[src/rtl/seq_detect_param_pkg.sv]
// Shared constants and elaboration-time helpers for the serial pattern detector.
// The failure table is derived from the pattern, so no per-pattern state list is hand-written.
package seq_det_pkg;

   localparam int LEN_MIN = 2;
   localparam int LEN_MAX = 16;
   localparam int IDX_W   = 5;

   typedef logic [IDX_W-1:0]   idx_t;
   typedef idx_t [LEN_MAX:0]   fail_t;
   typedef logic [LEN_MAX-1:0] pat_t;

   // Bit i of the pattern in arrival order (i=0 is the first bit received).
   function automatic logic pat_bit(pat_t p, int len, int i);
      logic b;
      b = 1'b0;
      for (int k = 0; k < LEN_MAX; k++)
         if (k == len - 1 - i) b = p[k];
      return b;
   endfunction

   // KMP failure table: f[k] is the longest proper prefix of the first k
   // pattern bits that is also a suffix of them.
   function automatic fail_t fail_tbl(pat_t p, int len);
      fail_t f;
      int    j;
      f = '0;
      for (int k = 2; k <= LEN_MAX; k++) begin
         if (k <= len) begin
            j = int'(f[k-1]);
            for (int n = 0; n < LEN_MAX; n++)
               if (j > 0 && pat_bit(p, len, k-1) != pat_bit(p, len, j))
                  j = int'(f[j]);
            if (pat_bit(p, len, k-1) == pat_bit(p, len, j)) j++;
            f[k] = idx_t'(j);
         end
      end
      return f;
   endfunction

   // Prefix length after accepting din from prefix length q.
   // A return value equal to len means the full pattern has been seen.
   function automatic idx_t next_q(idx_t q, logic din, pat_t p, int len, fail_t f);
      int   j;
      idx_t r;
      logic done;
      j    = int'(q);
      r    = '0;
      done = 1'b0;
      for (int n = 0; n <= LEN_MAX; n++) begin
         if (!done) begin
            if (din == pat_bit(p, len, j)) begin
               r    = idx_t'(j + 1);
               done = 1'b1;
            end else if (j == 0) begin
               r    = '0;
               done = 1'b1;
            end else begin
               j = int'(f[j]);
            end
         end
      end
      return r;
   endfunction

endpackage

[src/rtl/seq_detect_param_if.sv]
// Stream/result bundle of the pattern detector.
// match_cnt exists only when SEQ_DET_CNT_EN is defined.
interface seq_detect_param_if #(
   parameter int CNT_W = 8
);
   logic din;
   logic din_vld;
   logic overlap;
   logic clr;
   logic alarm;
`ifdef SEQ_DET_CNT_EN
   logic [CNT_W-1:0] match_cnt;
`endif

   if (CNT_W < 1) begin : g_bad_cnt_w
      $error("seq_detect_param_if: CNT_W must be at least 1");
   end

`ifdef SEQ_DET_CNT_EN
   modport master (output din, din_vld, overlap, clr, input alarm, match_cnt);
   modport slave  (input din, din_vld, overlap, clr, output alarm, match_cnt);
`else
   modport master (output din, din_vld, overlap, clr, input alarm);
   modport slave  (input din, din_vld, overlap, clr, output alarm);
`endif
endinterface

[src/rtl/seq_detect_param_sat_cnt.sv]
// Generic saturating up-counter; clear beats increment.
module seq_det_sat_cnt #(
   parameter int W = 8
) (
   input  logic         clk,
   input  logic         n_rst,
   input  logic         inc,
   input  logic         clr,
   output logic [W-1:0] cnt
);

   // Count up on inc, hold at all-ones, clear synchronously on clr.
   always_ff @(posedge clk or negedge n_rst) begin
      if (!n_rst)
         cnt <= '0;
      else if (clr)
         cnt <= '0;
      else if (inc && cnt != '1)
         cnt <= cnt + W'(1);
   end

endmodule

[src/rtl/seq_detect_param.sv]
// Parametrised serial pattern detector with a one-cycle registered alarm.
// Optional match counter enabled by defining SEQ_DET_CNT_EN.
//
//  q        | meaning
//  0        | no pattern prefix matched
//  1..LEN-1 | last q valid bits equal the first q pattern bits
//
module seq_detect_param
   import seq_det_pkg::*;
#(
   parameter int             LEN     = 4,
   parameter logic [LEN-1:0] PATTERN = 4'b1101,
   parameter int             CNT_W   = 8
) (
   input logic              clk,
   input logic              n_rst,
   seq_detect_param_if.slave bus
);

   if (LEN < LEN_MIN || LEN > LEN_MAX) begin : g_bad_len
      $error("seq_detect_param: LEN must be within 2..16");
   end
   if (CNT_W < 1) begin : g_bad_cnt_w
      $error("seq_detect_param: CNT_W must be at least 1");
   end

   localparam int             QW      = $clog2(LEN);
   localparam pat_t           PAT_EXT = pat_t'(PATTERN);
   localparam fail_t          FAIL_T  = fail_tbl(PAT_EXT, LEN);
   localparam logic [QW-1:0]  Q_OVL   = QW'(FAIL_T[LEN]);

   logic [QW-1:0] q;
   idx_t          nq;
   logic          hit;

   // Next prefix length for the current bit, and whether it completes the pattern.
   always_comb begin
      nq  = next_q(idx_t'(q), bus.din, PAT_EXT, LEN, FAIL_T);
      hit = (nq == idx_t'(LEN));
   end

   // Matcher state and registered alarm; clr outranks a valid bit.
   always_ff @(posedge clk or negedge n_rst) begin
      if (!n_rst) begin
         q         <= '0;
         bus.alarm <= 1'b0;
      end else if (bus.clr) begin
         q         <= '0;
         bus.alarm <= 1'b0;
      end else if (bus.din_vld) begin
         bus.alarm <= hit;
         if (hit)
            q <= bus.overlap ? Q_OVL : '0;
         else
            q <= QW'(nq);
      end else begin
         bus.alarm <= 1'b0;
      end
   end

`ifdef SEQ_DET_CNT_EN
   seq_det_sat_cnt #(
      .W (CNT_W)
   ) u_cnt (
      .clk   (clk),
      .n_rst (n_rst),
      .inc   (bus.din_vld & hit),
      .clr   (bus.clr),
      .cnt   (bus.match_cnt)
   );
`endif

endmodule

[src/flat_wrapper.sv]
// flat-port wrapper written by rule: the top's interface ports become plain ports
module seq_detect_param_flat import seq_det_pkg::*;
#(
   parameter int             LEN     = 4,
   parameter logic [LEN-1:0] PATTERN = 4'b1101,
   parameter int             CNT_W   = 8
)
  (clk, n_rst, bus_din, bus_din_vld, bus_overlap, bus_clr, bus_alarm);
  seq_detect_param_if #(.CNT_W(CNT_W)) bus_i ();
  input logic clk;
  input logic n_rst;
  input wire logic [$bits(bus_i.din)-1:0] bus_din;
  input wire logic [$bits(bus_i.din_vld)-1:0] bus_din_vld;
  input wire logic [$bits(bus_i.overlap)-1:0] bus_overlap;
  input wire logic [$bits(bus_i.clr)-1:0] bus_clr;
  output wire logic [$bits(bus_i.alarm)-1:0] bus_alarm;
  assign bus_i.din = bus_din;
  assign bus_i.din_vld = bus_din_vld;
  assign bus_i.overlap = bus_overlap;
  assign bus_i.clr = bus_clr;
  assign bus_alarm = bus_i.alarm;
  seq_detect_param #(.LEN(LEN), .PATTERN(PATTERN), .CNT_W(CNT_W)) u_core (.clk(clk), .n_rst(n_rst), .bus(bus_i));
endmodule
[config.mk]
export PLATFORM = asap7
export DESIGN_NAME = seq_detect_param_flat
export DESIGN_NICKNAME = d
export VERILOG_FILES = /design/src/rtl/seq_detect_param_pkg.sv /design/src/rtl/seq_detect_param_if.sv /design/src/rtl/seq_detect_param_sat_cnt.sv /design/src/rtl/seq_detect_param.sv /design/src/flat_wrapper.sv
export SDC_FILE = /design/constraint.sdc
export NUM_CORES = 1
export LEC_CHECK = 0
export BUFFER_PORTS_ARGS = -buffer_cell BUFx3_ASAP7_75t_R
export CORE_AREA = 1.5 1.5 5.6 5.8
export CORNER = TC
export CTS_CLUSTER_SIZE = 40
export DETAILED_ROUTE_END_ITERATION = 10
export DIE_AREA = 0 0 7.1 7.3
export GPL_ROUTABILITY_DRIVEN = 0
export PLACE_DENSITY = 0.33
export SLEW_MARGIN = 20
export SYNTH_ARGS = -nofsm -noshare
export SYNTH_HDL_FRONTEND = slang
export SYNTH_SLANG_ARGS = --single-unit
export TNS_END_PERCENT = 20
[constraint.sdc]
# times in ps, capacitances in fF
create_clock -name clk -period 150 [get_ports clk]
set_input_delay 45 -clock clk [delete_from_list [all_inputs] [get_ports clk]]
set_output_delay 45 -clock clk [all_outputs]
set_load 5 [all_outputs]
==> impl_summary.txt, run 1 <==
----------------------------------------------------
[Power and ir drop]
  Overall power after layout ... 0.00006733 W
  Pwr dens ... 14990 nW/um^2
  Leak ... 3.064 nW
  Worst supply voltage drop on vdd ... 3.269 mV

[Floorplan]
  Row count ... 15
  Num ports ... 7
  Effective utilization at floorplan ... 0.1440
  Placeable Area ... 16.40 um^2
  DIE WIDTH ... 7.100 um
  Die area ... 51.83 um^2
  Die Y ... 7.300 um

[Drt]
  Number of violations reported at the end of detailed-routing iteration 0 ... 0
  Wire length on M3 ... 22 um
  Vias after detailed routing ... 198
  Total iterations of the first detailed-routing run ... 1
  Detailed-route wire length ... 48 um
  M2 WL ... 14 um
  DR DRC count ... 0
  Number of nets with antenna violations after routing ... 0
  Routed len/inst ... 0.7619 um
  DR vias/cell ... 3.143
  Detailed-routed wire length on M4 ... 2 um

[Clocking]
  Clock edge transition at the registers on the reported setup and hold paths ... 9 ps
  Clock tree from TritonCTS ... built
  Clock root buffer ... BUFx2
  H-tree levels ... 1
  Clock latency at the later pin of the worst-skew pair ... 34 ps
  Clock Path Buffers ... 2
  Setup fix buffers added after clock tree synthesis ... 0
  Count of clock tree sinks ... 3
  Total CTS buffers ... 3

[Layout]
  Area used by multi-input combinational logic ... 1.006 um^2
  Area delta synth->final ... 90.12%
  Number of nets in the layout ... 40
  Most common cell after layout, fill and taps aside ... BUFx3
  Total non-filler cell area in the finished layout ... 4.491 um^2
  Sequential cell area ... 1.137 um^2
  Proportion of layout cells with a drive suffix above 1 ... 0.5455
  Top library cells by usage in the layout, fill and taps aside ... BUFx3, BUFx2, INVx1, DFFASRHQNx1, TIEHIx1
  # diodes ... 0
  Filler instances ... 92

[Run status]
  Violations in the final reports ... setup timing
  Run status ... finished with violations

[STA]
  Transition time at the pin with the least slew margin ... 45.96 ps
  Time the final worst path needs with I/O delays and setup ... 167.0 ps
  Number of hold violations in the final report ... 0
  Setup-failing EPs final ... 3
  Setup repair after global routing missed its margin ... yes
  Count of pins over their slew limit ... 0
  Post-route clock skew ... 1.168 ps
  Smallest setup slack after layout ... -17.01 ps
  Max-slew headroom ... 0.8564
  Fmax ... 5988 MHz
  Fraction of the cycle the final worst path needs ... 1.113

[Hold path]
  Type of the most critical hold path ... input pin to asynchronous set/reset pin

[Logic synthesis]
  Proportion of netlist area held by the largest area contributor ... 0.4815
  Count of synthesis-stage warnings from yosys ... 1
  Average instance area after synthesis ... 0.1389 um^2
  Cell type with the highest aggregate area in the netlist ... DFFASRHQNx1
  Syn Std Cell Area ... 2.362 um^2
  Total of flip-flops plus latches after synthesis ... 3
  Mapped Cells ... 17
  Distinct cell type count after synthesis ... 12
  Part of the Yosys area used for sequential elements ... 0.4815
  Top cells by area, synth ... DFFASRHQNx1, INVx1, XNOR2x1, AND4x2, AND5x1

[Global route]
  Number of global-route vias before repair ... 216
  Largest net degree at the start of global routing ... 6
  Global-route total usage across every layer ... 0.01387
  First-pass GRT wire length ... 82 um
  Total overflow reported by the global router ... 0

[Placed design]
  Cell area after placement ... 4.112 um^2
  Number of I/O port buffers ... 6
  DP Wirelength ... 45 um

[Critical path]
  Critical Setup Path Class ... flip-flop to output pin
  Required time worst endpoint ... 105 ps
  Critical path fanouts, max ... 1
  Crit path capture type ... output pin
  Critical path, cell by cell ... INVx1 -> BUFx3
  Combined buffer and inverter count along the critical path ... 2
  Cell with the largest stage delay on the worst path ... DFFASRHQNx1
  Max stage delay on crit path ... 54 ps
  Dominant delay contributor by cell family on the critical path ... flip-flops
  Crit path arrival time ... 122 ps
  CP Launch Type ... flip-flop

[Job]
  Max capacitance violation total ... 0

----------------------------------------------------
==> per-stage QoR <==
stage	instances	hold WS (ps)	TNS, ps	setup WS (ps)	utilization
6_report	63	16.08	-30.66	-17.01	0.2738
5_1_grt	63	15.14	-44.98	-21.88	0.2738
4_1_cts	62	0.1001	-35.73	-18.50	0.2693
3_5_place_dp	58	37.14	-25.41	-12.40	0.2507
3_3_place_gp	58	37.15	-24.92	-11.46	0.2507
2_1_floorplan	19	23.84	-19.23	-11.27	-
==> worst reg2reg max path, delay by kind of cell (launching register included) <==
family	cells	stage delay, ps
xor+xnor	1	29
compound gates	2	56
flops	1	72
==> cells by family after synthesis <==
family          count (synthesis)  synth area share
compound gates                  4            0.1790
xor+xnor                        1           0.07407
buf+inv                         4           0.07407
flops                           3            0.4815
other cells                     1           0.01852
simple gates                    4            0.1728
==> area by class of cell <==
cell class,count,area share
clock buffer,4,0.06494
tap,30,0.1948
sequential,3,0.2532
tie,3,0.02922
multi-input combinational,9,0.2240
inverter,4,0.04221
timing repair buffer,10,0.1916
==> cells in the mapped netlist <==
library cell and n:
DFFASRHQNx1 3, INVx1 4, AND5x1 1, AO21x1 1, NAND2x1 1, TIEHIx1 1
XNOR2x1 1, AND3x1 1, AOI21x1 1, OA21x2 1, AND4x2 1, OA211x2 1
==> sequential cells by signal (all words and copies together) (netlist names) <==
register          flops
u_core.bus.alarm      1
u_core.q              2
==> worst paths after layout <==
| check | start | end | slack [ps] | depth (start not counted) |
|---|---|---|---|---|
| setup reg to reg | u_core.q[1] | u_core.q[0] | -12 | 3 |
| hold / removal | n_rst | u_core.q[1] | 16 | 2 |
| min in group clk | bus_clr | u_core.q[1] | 37 | 3 |
| hold reg to reg | u_core.q[0] | u_core.bus.alarm | 77 | 2 |
| setup / recovery | u_core.bus.alarm | bus_alarm | -17 | 2 |
| max in group asynchronous | n_rst | u_core.bus.alarm | 120 | 2 |
==> power by group <==
group          switching (W)  internal, W
sequential       0.000000752    0.0000155
combinational     0.00000550   0.00000753
clock              0.0000115    0.0000265
==> layer usage <==
metal | vias up | part of all wire | track usage
M1 | 84 | - | -
M2 | 96 | 0.29 | 0.01823
M3 | 13 | 0.46 | 0.02270
M4 | 5 | 0.042 | 0.008921
M5 | 0 | 0.17 | 0.02120
M6 | 0 | 0 | 0
M7 | - | 0 | 0
==> repair_timing <==
action	in CTS	in global routing
hold endpoints to repair	0	3
pin swaps	1	1
hold buffers	0	1
setup endpoints to repair	4	4
gates resized for setup	1	0
Note: power is estimated with default switching activity, not from simulation.
==> run 2, diff against run 1 <==
--- a/config.mk
+++ b/config.mk
@@ -6,12 +6,13 @@
 export NUM_CORES = 1
 export LEC_CHECK = 0
 export BUFFER_PORTS_ARGS = -buffer_cell BUFx3_ASAP7_75t_R
-export CORE_AREA = 1.5 1.5 5.6 5.8
+export CORE_AREA = 3 3 7.1 7.3
 export CORNER = TC
 export CTS_CLUSTER_SIZE = 40
 export DETAILED_ROUTE_END_ITERATION = 10
-export DIE_AREA = 0 0 7.1 7.3
+export DIE_AREA = 0 0 10.1 10.3
 export GPL_ROUTABILITY_DRIVEN = 0
+export HOLD_SLACK_MARGIN = 8.0
 export PLACE_DENSITY = 0.33
 export SLEW_MARGIN = 20
 export SYNTH_ARGS = -nofsm -noshare
==> impl_summary.txt, run 2 (same netlist as run 1, synthesis figures left out) <==
----------------------------------------------------
[Critical path]
  Crit path capture type ... output pin (unchanged)
  Worst setup path startpoint ... u_core.bus.alarm (unchanged)
  Reg-to-reg startpoint ... u_core.q[1] (unchanged)
  Critical Setup Path Class ... flip-flop to output pin (unchanged)
  R2R Path End ... u_core.q[0] (unchanged)
  Required time worst endpoint ... 105 ps (about the same)
  CP Launch Type ... flip-flop (unchanged)
  Crit path arrival time ... 122 ps (about the same)
  Critical path fanouts, max ... 1 (unchanged)
  Count of cells along the worst register-to-register path ... 3 (unchanged)
  FF-to-FF setup slack ... -12 ps (about the same)

[Drt]
  Detailed-route wire length ... 60 um (was 48 um)
  Routed len/inst ... 0.9524 um (was 0.7619 um)
  Wire length on M3 ... 20 um (was 22 um)
  DR DRC count ... 0 (unchanged)
  M2 WL ... 17 um (was 14 um)
  Total iterations of the first detailed-routing run ... 2 (was 1)
  Number of nets with antenna violations after routing ... 0 (unchanged)
  Vias after detailed routing ... 197 (was 198)
  Number of violations reported at the end of detailed-routing iteration 0 ... 4 (was 0)
  DR vias/cell ... 3.127 (was 3.143)
  Detailed-routed wire length on M4 ... 9 um (was 2 um)

[STA]
  Transition time at the pin with the least slew margin ... 46.89 ps (was 45.96 ps)
  Fmax ... 5985 MHz (was 5988 MHz)
  Post-route clock skew ... 1.586 ps (was 1.168 ps)
  Hold Worst Slack ... 15.16 ps (was 16.08 ps)
  Fraction of the cycle the final worst path needs ... 1.114 (was 1.113)
  Number of hold violations in the final report ... 0 (unchanged)
  Smallest setup slack after layout ... -17.07 ps (was -17.01 ps)
  TNS Setup ... -32.94 ps (was -30.66 ps)
  Time the final worst path needs with I/O delays and setup ... 167.1 ps (was 167.0 ps)
  Setup-failing EPs final ... 4 (was 3)
  Max-slew headroom ... 0.8535 (was 0.8564)
  Setup repair after global routing missed its margin ... yes (unchanged)
  Count of pins over their slew limit ... 0 (unchanged)

[Layout]
  Number of flip-flops in the largest register ... 2 (unchanged)
  Most common cell after layout, fill and taps aside ... BUFx3 (unchanged)
  Area delta synth->final ... 90.12% (unchanged)
  Leading registers by flop count ... u_core.q: 2 flops, u_core.bus.alarm: 1 flops (unchanged)
  Cell Count, Final, Fillers Out ... 63 (unchanged)
  Sequential cell area ... 1.137 um^2 (unchanged)
  Proportion of layout cells with a drive suffix above 1 ... 0.5455 (unchanged)
  Filler instances ... 88 (was 92)
  Area used by multi-input combinational logic ... 1.006 um^2 (unchanged)
  Number of nets in the layout ... 40 (unchanged)
  # diodes ... 0 (unchanged)
  Register name with the most flops ... u_core.q (unchanged)
  Top library cells by usage in the layout, fill and taps aside ... BUFx3, BUFx2, INVx1, DFFASRHQNx1, TIEHIx1 (unchanged)
  Total non-filler cell area in the finished layout ... 4.491 um^2 (unchanged)

[Clocking]
  Clock latency at the later pin of the worst-skew pair ... 34 ps (about the same)
  Count of clock tree sinks ... 3 (unchanged)
  H-tree levels ... 1 (unchanged)
  Clock root buffer ... BUFx2 (unchanged)
  Setup fix buffers added after clock tree synthesis ... 0 (unchanged)
  Total CTS buffers ... 3 (unchanged)
  Clock tree from TritonCTS ... built (unchanged)
  Clock Path Buffers ... 2 (unchanged)
  Clock edge transition at the registers on the reported setup and hold paths ... 10 ps (was 9 ps)

[Floorplan]
  Placeable Area ... 16.40 um^2 (unchanged)
  Row count ... 15 (unchanged)
  Effective utilization at floorplan ... 0.1440 (unchanged)
  DIE WIDTH ... 10.10 um (was 7.100 um)
  Die area ... 104.0 um^2 (was 51.83 um^2)
  Num ports ... 7 (unchanged)
  Die Y ... 10.30 um (was 7.300 um)

[Global route]
  Global-route total usage across every layer ... 0.008233 (was 0.01387)
  Number of global-route vias before repair ... 207 (was 216)
  First-pass GRT wire length ... 91 um (was 82 um)
  Largest net degree at the start of global routing ... 6 (unchanged)
  Total overflow reported by the global router ... 0 (unchanged)

[Job]
  Max capacitance violation total ... 0 (unchanged)

[Placed design]
  Worst-case setup slack after placement ... -11.90 ps (was -12.40 ps)
  Number of I/O port buffers ... 6 (unchanged)
  Cell area after placement ... 4.112 um^2 (unchanged)
  Dpl cells ... 58 (unchanged)
  DP Wirelength ... 54.30 um (was 45 um)

[Run status]
  Run status ... finished with violations (unchanged)
  Violations in the final reports ... setup timing (unchanged)

[Power and ir drop]
  Sequential share of power ... 0.239 (was 0.241)
  Power dissipated by switching net loads ... 0.00001851 W (was 0.00001777 W)
  Worst supply voltage drop on vdd ... 2.981 mV (was 3.269 mV)
  Fraction of power spent switching nets ... 0.2719 (was 0.2640)
  Clock power share ... 0.570 (was 0.565)
  Leak ... 3.064 nW (unchanged)
  Pwr dens ... 15160 nW/um^2 (was 14990 nW/um^2)
  Internal power contribution ... 0.00004956 W (was 0.00004955 W)
  Logic pwr share ... 0.191 (was 0.194)

[Hold path]
  Type of the most critical hold path ... input pin to asynchronous set/reset pin (unchanged)

----------------------------------------------------
## run 2: cell counts in the layout (fill, tap and decap cells not counted)
Identical to the previous run, type by type.
## run 2: worst max-delay path: stages (launching register included)
cell and delay (ps):
DFFASRHQNx1 53, INVx1 11, BUFx3 23
## run 2: per-layer routing
layer / GRT usage / share of wire
M2: 0.01140 / 0.28
M3: 0.007943 / 0.33
M4: 0.007466 / 0.15
M5: 0.01672 / 0.22
M6: 0 / 0
M7: 0 / 0
## run 2: metrics by stage
stage           power (W)  utilization
2_1_floorplan  0.00002171            -
3_3_place_gp   0.00002897       0.2507
3_5_place_dp   0.00002897       0.2507
4_1_cts        0.00006888       0.2738
5_1_grt        0.00007070       0.2738
6_report       0.00006807       0.2738
## run 2: power by group through the flow
stage	registers [W]	logic (W)	clock network, W
finish	0.0000163	0.0000130	0.0000388
global route	0.0000163	0.0000136	0.0000407
CTS	0.0000163	0.0000131	0.0000395
detailed placement	0.0000163	0.0000126	0
global placement	0.0000163	0.0000127	0
floorplan	0.0000163	0.00000540	0
## run 2: area by class of cell
| type | count | share of cell area |
|---|---|---|
| tap | 30 | 0.1948 |
| inverter | 4 | 0.04221 |
| tie | 3 | 0.02922 |
| timing repair buffer | 10 | 0.1916 |
| clock buffer | 4 | 0.06494 |
| multi-input combinational | 9 | 0.2240 |
| sequential | 3 | 0.2532 |
## run 2: worst max path at each step
stage,end,slack [ps],cells after the start
2_1_floorplan,u_core.q[0],-11,3
3_3_place_gp,u_core.q[0],-12,3
3_5_place_dp,u_core.q[0],-12,3
4_1_cts,bus_alarm,-18,2
5_1_grt,bus_alarm,-21,2
6_report,bus_alarm,-17,2
## run 2: repair_timing
action | 4_1_cts | 5_1_grt
gates resized for setup | 1 | 0
endpoints found under the hold margin | 3 | 0
setup endpoints to repair | 4 | 4
hold buffers | 1 | 0
pin swaps | 1 | 1
==> run 3, diff against run 2 <==
--- a/config.mk
+++ b/config.mk
@@ -17,5 +17,7 @@
 export SLEW_MARGIN = 20
 export SYNTH_ARGS = -nofsm -noshare
 export SYNTH_HDL_FRONTEND = slang
+export SYNTH_HIERARCHICAL = 1
+export SYNTH_MINIMUM_KEEP_SIZE = 0
 export SYNTH_SLANG_ARGS = --single-unit
 export TNS_END_PERCENT = 20
==> impl_summary.txt, run 3 <==
----------------------------------------------------
[Logic synthesis]
  Cell type with the highest aggregate area in the netlist ... DFFASRHQNx1 (unchanged)
  Most used DFF post-synth ... DFFASRHQNx1 (unchanged)
  Fraction of registers with async set/reset ... 1.000 (unchanged)
  Count of synthesis-stage warnings from yosys ... 33 (was 1)
  Top cells by area, synth ... DFFASRHQNx1, INVx1, XNOR2x1, AND4x2, AND5x1 (unchanged)
  Mapped Cells ... 17 (unchanged)
  Commonest cells in the synthesized netlist ... INVx1, DFFASRHQNx1 (unchanged)
  Syn Std Cell Area ... 2.362 um^2 (unchanged)
  Proportion of netlist area held by the largest area contributor ... 0.4815 (unchanged)
  Total of flip-flops plus latches after synthesis ... 3 (unchanged)
  Library cell with the highest instance count after synthesis ... INVx1 (unchanged)
  Part of the Yosys area used for sequential elements ... 0.4815 (unchanged)
  Distinct cell type count after synthesis ... 12 (unchanged)
  Average instance area after synthesis ... 0.1389 um^2 (unchanged)

[Floorplan]
  Effective utilization at floorplan ... 0.1440 (unchanged)
  Num ports ... 7 (unchanged)
  Die Y ... 10.30 um (unchanged)
  DIE WIDTH ... 10.10 um (unchanged)
  Placeable Area ... 16.40 um^2 (unchanged)
  Die area ... 104.0 um^2 (unchanged)
  Row count ... 15 (unchanged)

[Critical path]
  Critical Setup Path Class ... flip-flop to output pin (unchanged)
  Critical path fanouts, max ... 1 (unchanged)
  CP Launch Type ... flip-flop (unchanged)
  Crit path arrival time ... 122 ps (about the same)
  Required time worst endpoint ... 105 ps (about the same)
  Count of cells along the worst register-to-register path ... 3 (unchanged)
  Crit path capture type ... output pin (unchanged)

[STA]
  Hold Worst Slack ... 16.39 ps (was 15.16 ps)
  Fraction of the cycle the final worst path needs ... 1.113 (was 1.114)
  TNS Setup ... -42.15 ps (was -32.94 ps)
  Post-route clock skew ... 1.145 ps (was 1.586 ps)
  Count of pins over their slew limit ... 0 (unchanged)
  Number of hold violations in the final report ... 0 (unchanged)
  Max-slew headroom ... 0.8392 (was 0.8535)
  Transition time at the pin with the least slew margin ... 51.45 ps (was 46.89 ps)
  Time the final worst path needs with I/O delays and setup ... 166.9 ps (was 167.1 ps)
  Setup-failing EPs final ... 4 (unchanged)
  Fmax ... 5991 MHz (was 5985 MHz)
  Smallest setup slack after layout ... -16.91 ps (was -17.07 ps)
  Setup repair after global routing missed its margin ... yes (unchanged)

[Layout]
  Most common cell after layout, fill and taps aside ... BUFx3 (unchanged)
  Number of nets in the layout ... 40 (unchanged)
  Number of flip-flops in the largest register ... 2 (unchanged)
  Leading registers by flop count ... u_core/q: 2 flops, u_core/bus.alarm: 1 flops (was u_core.q: 2 flops, u_core.bus.alarm: 1 flops)
  Area delta synth->final ... 90.12% (unchanged)
  Final core utilization ... 0.2738 (unchanged)
  Top library cells by usage in the layout, fill and taps aside ... BUFx3, BUFx2, INVx1, DFFASRHQNx1, TIEHIx1 (unchanged)
  Register name with the most flops ... u_core/q (was u_core.q)
  # diodes ... 0 (unchanged)
  Proportion of layout cells with a drive suffix above 1 ... 0.5455 (unchanged)

[Drt]
  DR vias/cell ... 3.238 (was 3.127)
  Total iterations of the first detailed-routing run ... 2 (unchanged)
  Routed len/inst ... 0.9365 um (was 0.9524 um)
  Detailed-route wire length ... 59 um (was 60 um)
  Number of nets with antenna violations after routing ... 0 (unchanged)
  DR DRC count ... 0 (unchanged)
  Vias after detailed routing ... 204 (was 197)
  Number of violations reported at the end of detailed-routing iteration 0 ... 5 (was 4)

[Hold path]
  Type of the most critical hold path ... input pin to asynchronous set/reset pin (unchanged)

[Clocking]
  Clock tree from TritonCTS ... built (unchanged)
  Total CTS buffers ... 3 (unchanged)
  Clock Path Buffers ... 2 (unchanged)
  H-tree levels ... 1 (unchanged)
  Clock latency at the later pin of the worst-skew pair ... 33 ps (was 34 ps)
  Count of clock tree sinks ... 3 (unchanged)
  Clock edge transition at the registers on the reported setup and hold paths ... 9 ps (was 10 ps)
  Clock root buffer ... BUFx2 (unchanged)

[Global route]
  First-pass GRT wire length ... 95 um (was 91 um)
  Total overflow reported by the global router ... 0 (unchanged)
  Largest net degree at the start of global routing ... 6 (unchanged)
  Global-route total usage across every layer ... 0.007837 (was 0.008233)
  Number of global-route vias before repair ... 215 (was 207)

[Power and ir drop]
  Overall power after layout ... 0.00006719 W (was 0.00006807 W)
  Worst supply voltage drop on vdd ... 3.029 mV (was 2.981 mV)
  Leak ... 3.065 nW (was 3.064 nW)
  Pwr dens ... 14960 nW/um^2 (was 15160 nW/um^2)

[Placed design]
  Number of I/O port buffers ... 6 (unchanged)
  DP Wirelength ... 54.40 um (was 54.30 um)
  Worst-case setup slack after placement ... -15.35 ps (was -11.90 ps)

[Job]
  Max capacitance violation total ... 0 (unchanged)

[Run status]
  Violations in the final reports ... setup timing (unchanged)
  Run status ... finished with violations (unchanged)

----------------------------------------------------
==> run 3: cell type report <==
type | instances | area, um^2
Tie cell | 3 | 0.1312
Sequential cell | 3 | 1.137
Clock buffer | 4 | 0.2916
Multi-Input combinational cell | 9 | 1.006
Timing Repair Buffer | 10 | 0.8602
Fill cell | 96 | 11.91
Inverter | 4 | 0.1895
Tap cell | 30 | 0.8748
==> run 3: worst paths after layout <==
kind,start,to,slack (ps)
setup reg to reg,u_core/q[1],u_core/q[0],-17
setup / recovery,u_core/bus.alarm,bus_alarm,-17
min in group clk,bus_clr,u_core/q[1],38
hold reg to reg,u_core/q[0],u_core/bus.alarm,79
hold / removal,n_rst,u_core/q[1],16
max in group asynchronous,n_rst,u_core/bus.alarm,120
==> run 3: critical path: stages (launching register included) <==
cell         delay, ps
DFFASRHQNx1         53
INVx1               11
BUFx3               23
==> run 3: where the power goes <==
| group | switching (W) | internal [W] | leakage, nW | total (W) |
|---|---|---|---|---|
| Combinational | 0.00000548 | 0.00000753 | 2.35 | 0.0000130 |
| Sequential | 0.000000830 | 0.0000155 | 0.439 | 0.0000163 |
| Clock | 0.0000113 | 0.0000265 | 0.273 | 0.0000378 |
| Total | 0.0000176 | 0.0000495 | 3.07 | 0.0000672 |
==> run 3: per-stage QoR <==
step,instances,area (um^2)
after floorplan,19,2.449
after global placement,58,4.112
after detailed placement,58,4.112
after CTS,63,4.491
after global routing,63,4.491
final,63,4.491
==> run 3: cells by family (layout without fill, tap and decap cells) <==
family | after synthesis | after routing | share of synthesized area
other | 1 | 3 | 0.01852
flip-flops | 3 | 3 | 0.4815
buffers and inverters | 4 | 18 | 0.07407
AO/OA/AOI/OAI | 4 | 4 | 0.1790
AND/OR/NAND/NOR | 4 | 4 | 0.1728
XOR/XNOR | 1 | 1 | 0.07407
==> run 3: timing repair <==
action,4_1_cts,5_1_grt
pin swaps,1,0
hold endpoints to repair,3,0
setup buffers,0,0
setup endpoints to repair,4,4
gates resized for setup,1,0
hold buffers,1,0
gates cloned,0,0
==> run 3: routing by layer <==
layer  vias to the layer above  GRT usage  routed length (um)
M7                           -          0                   0
M6                           0          0                   0
M5                           0   0.007979                   3
M4                           3   0.009430                  12
M3                           7    0.01021                  20
M2                         111    0.01273                  22
M1                          83          -                   -
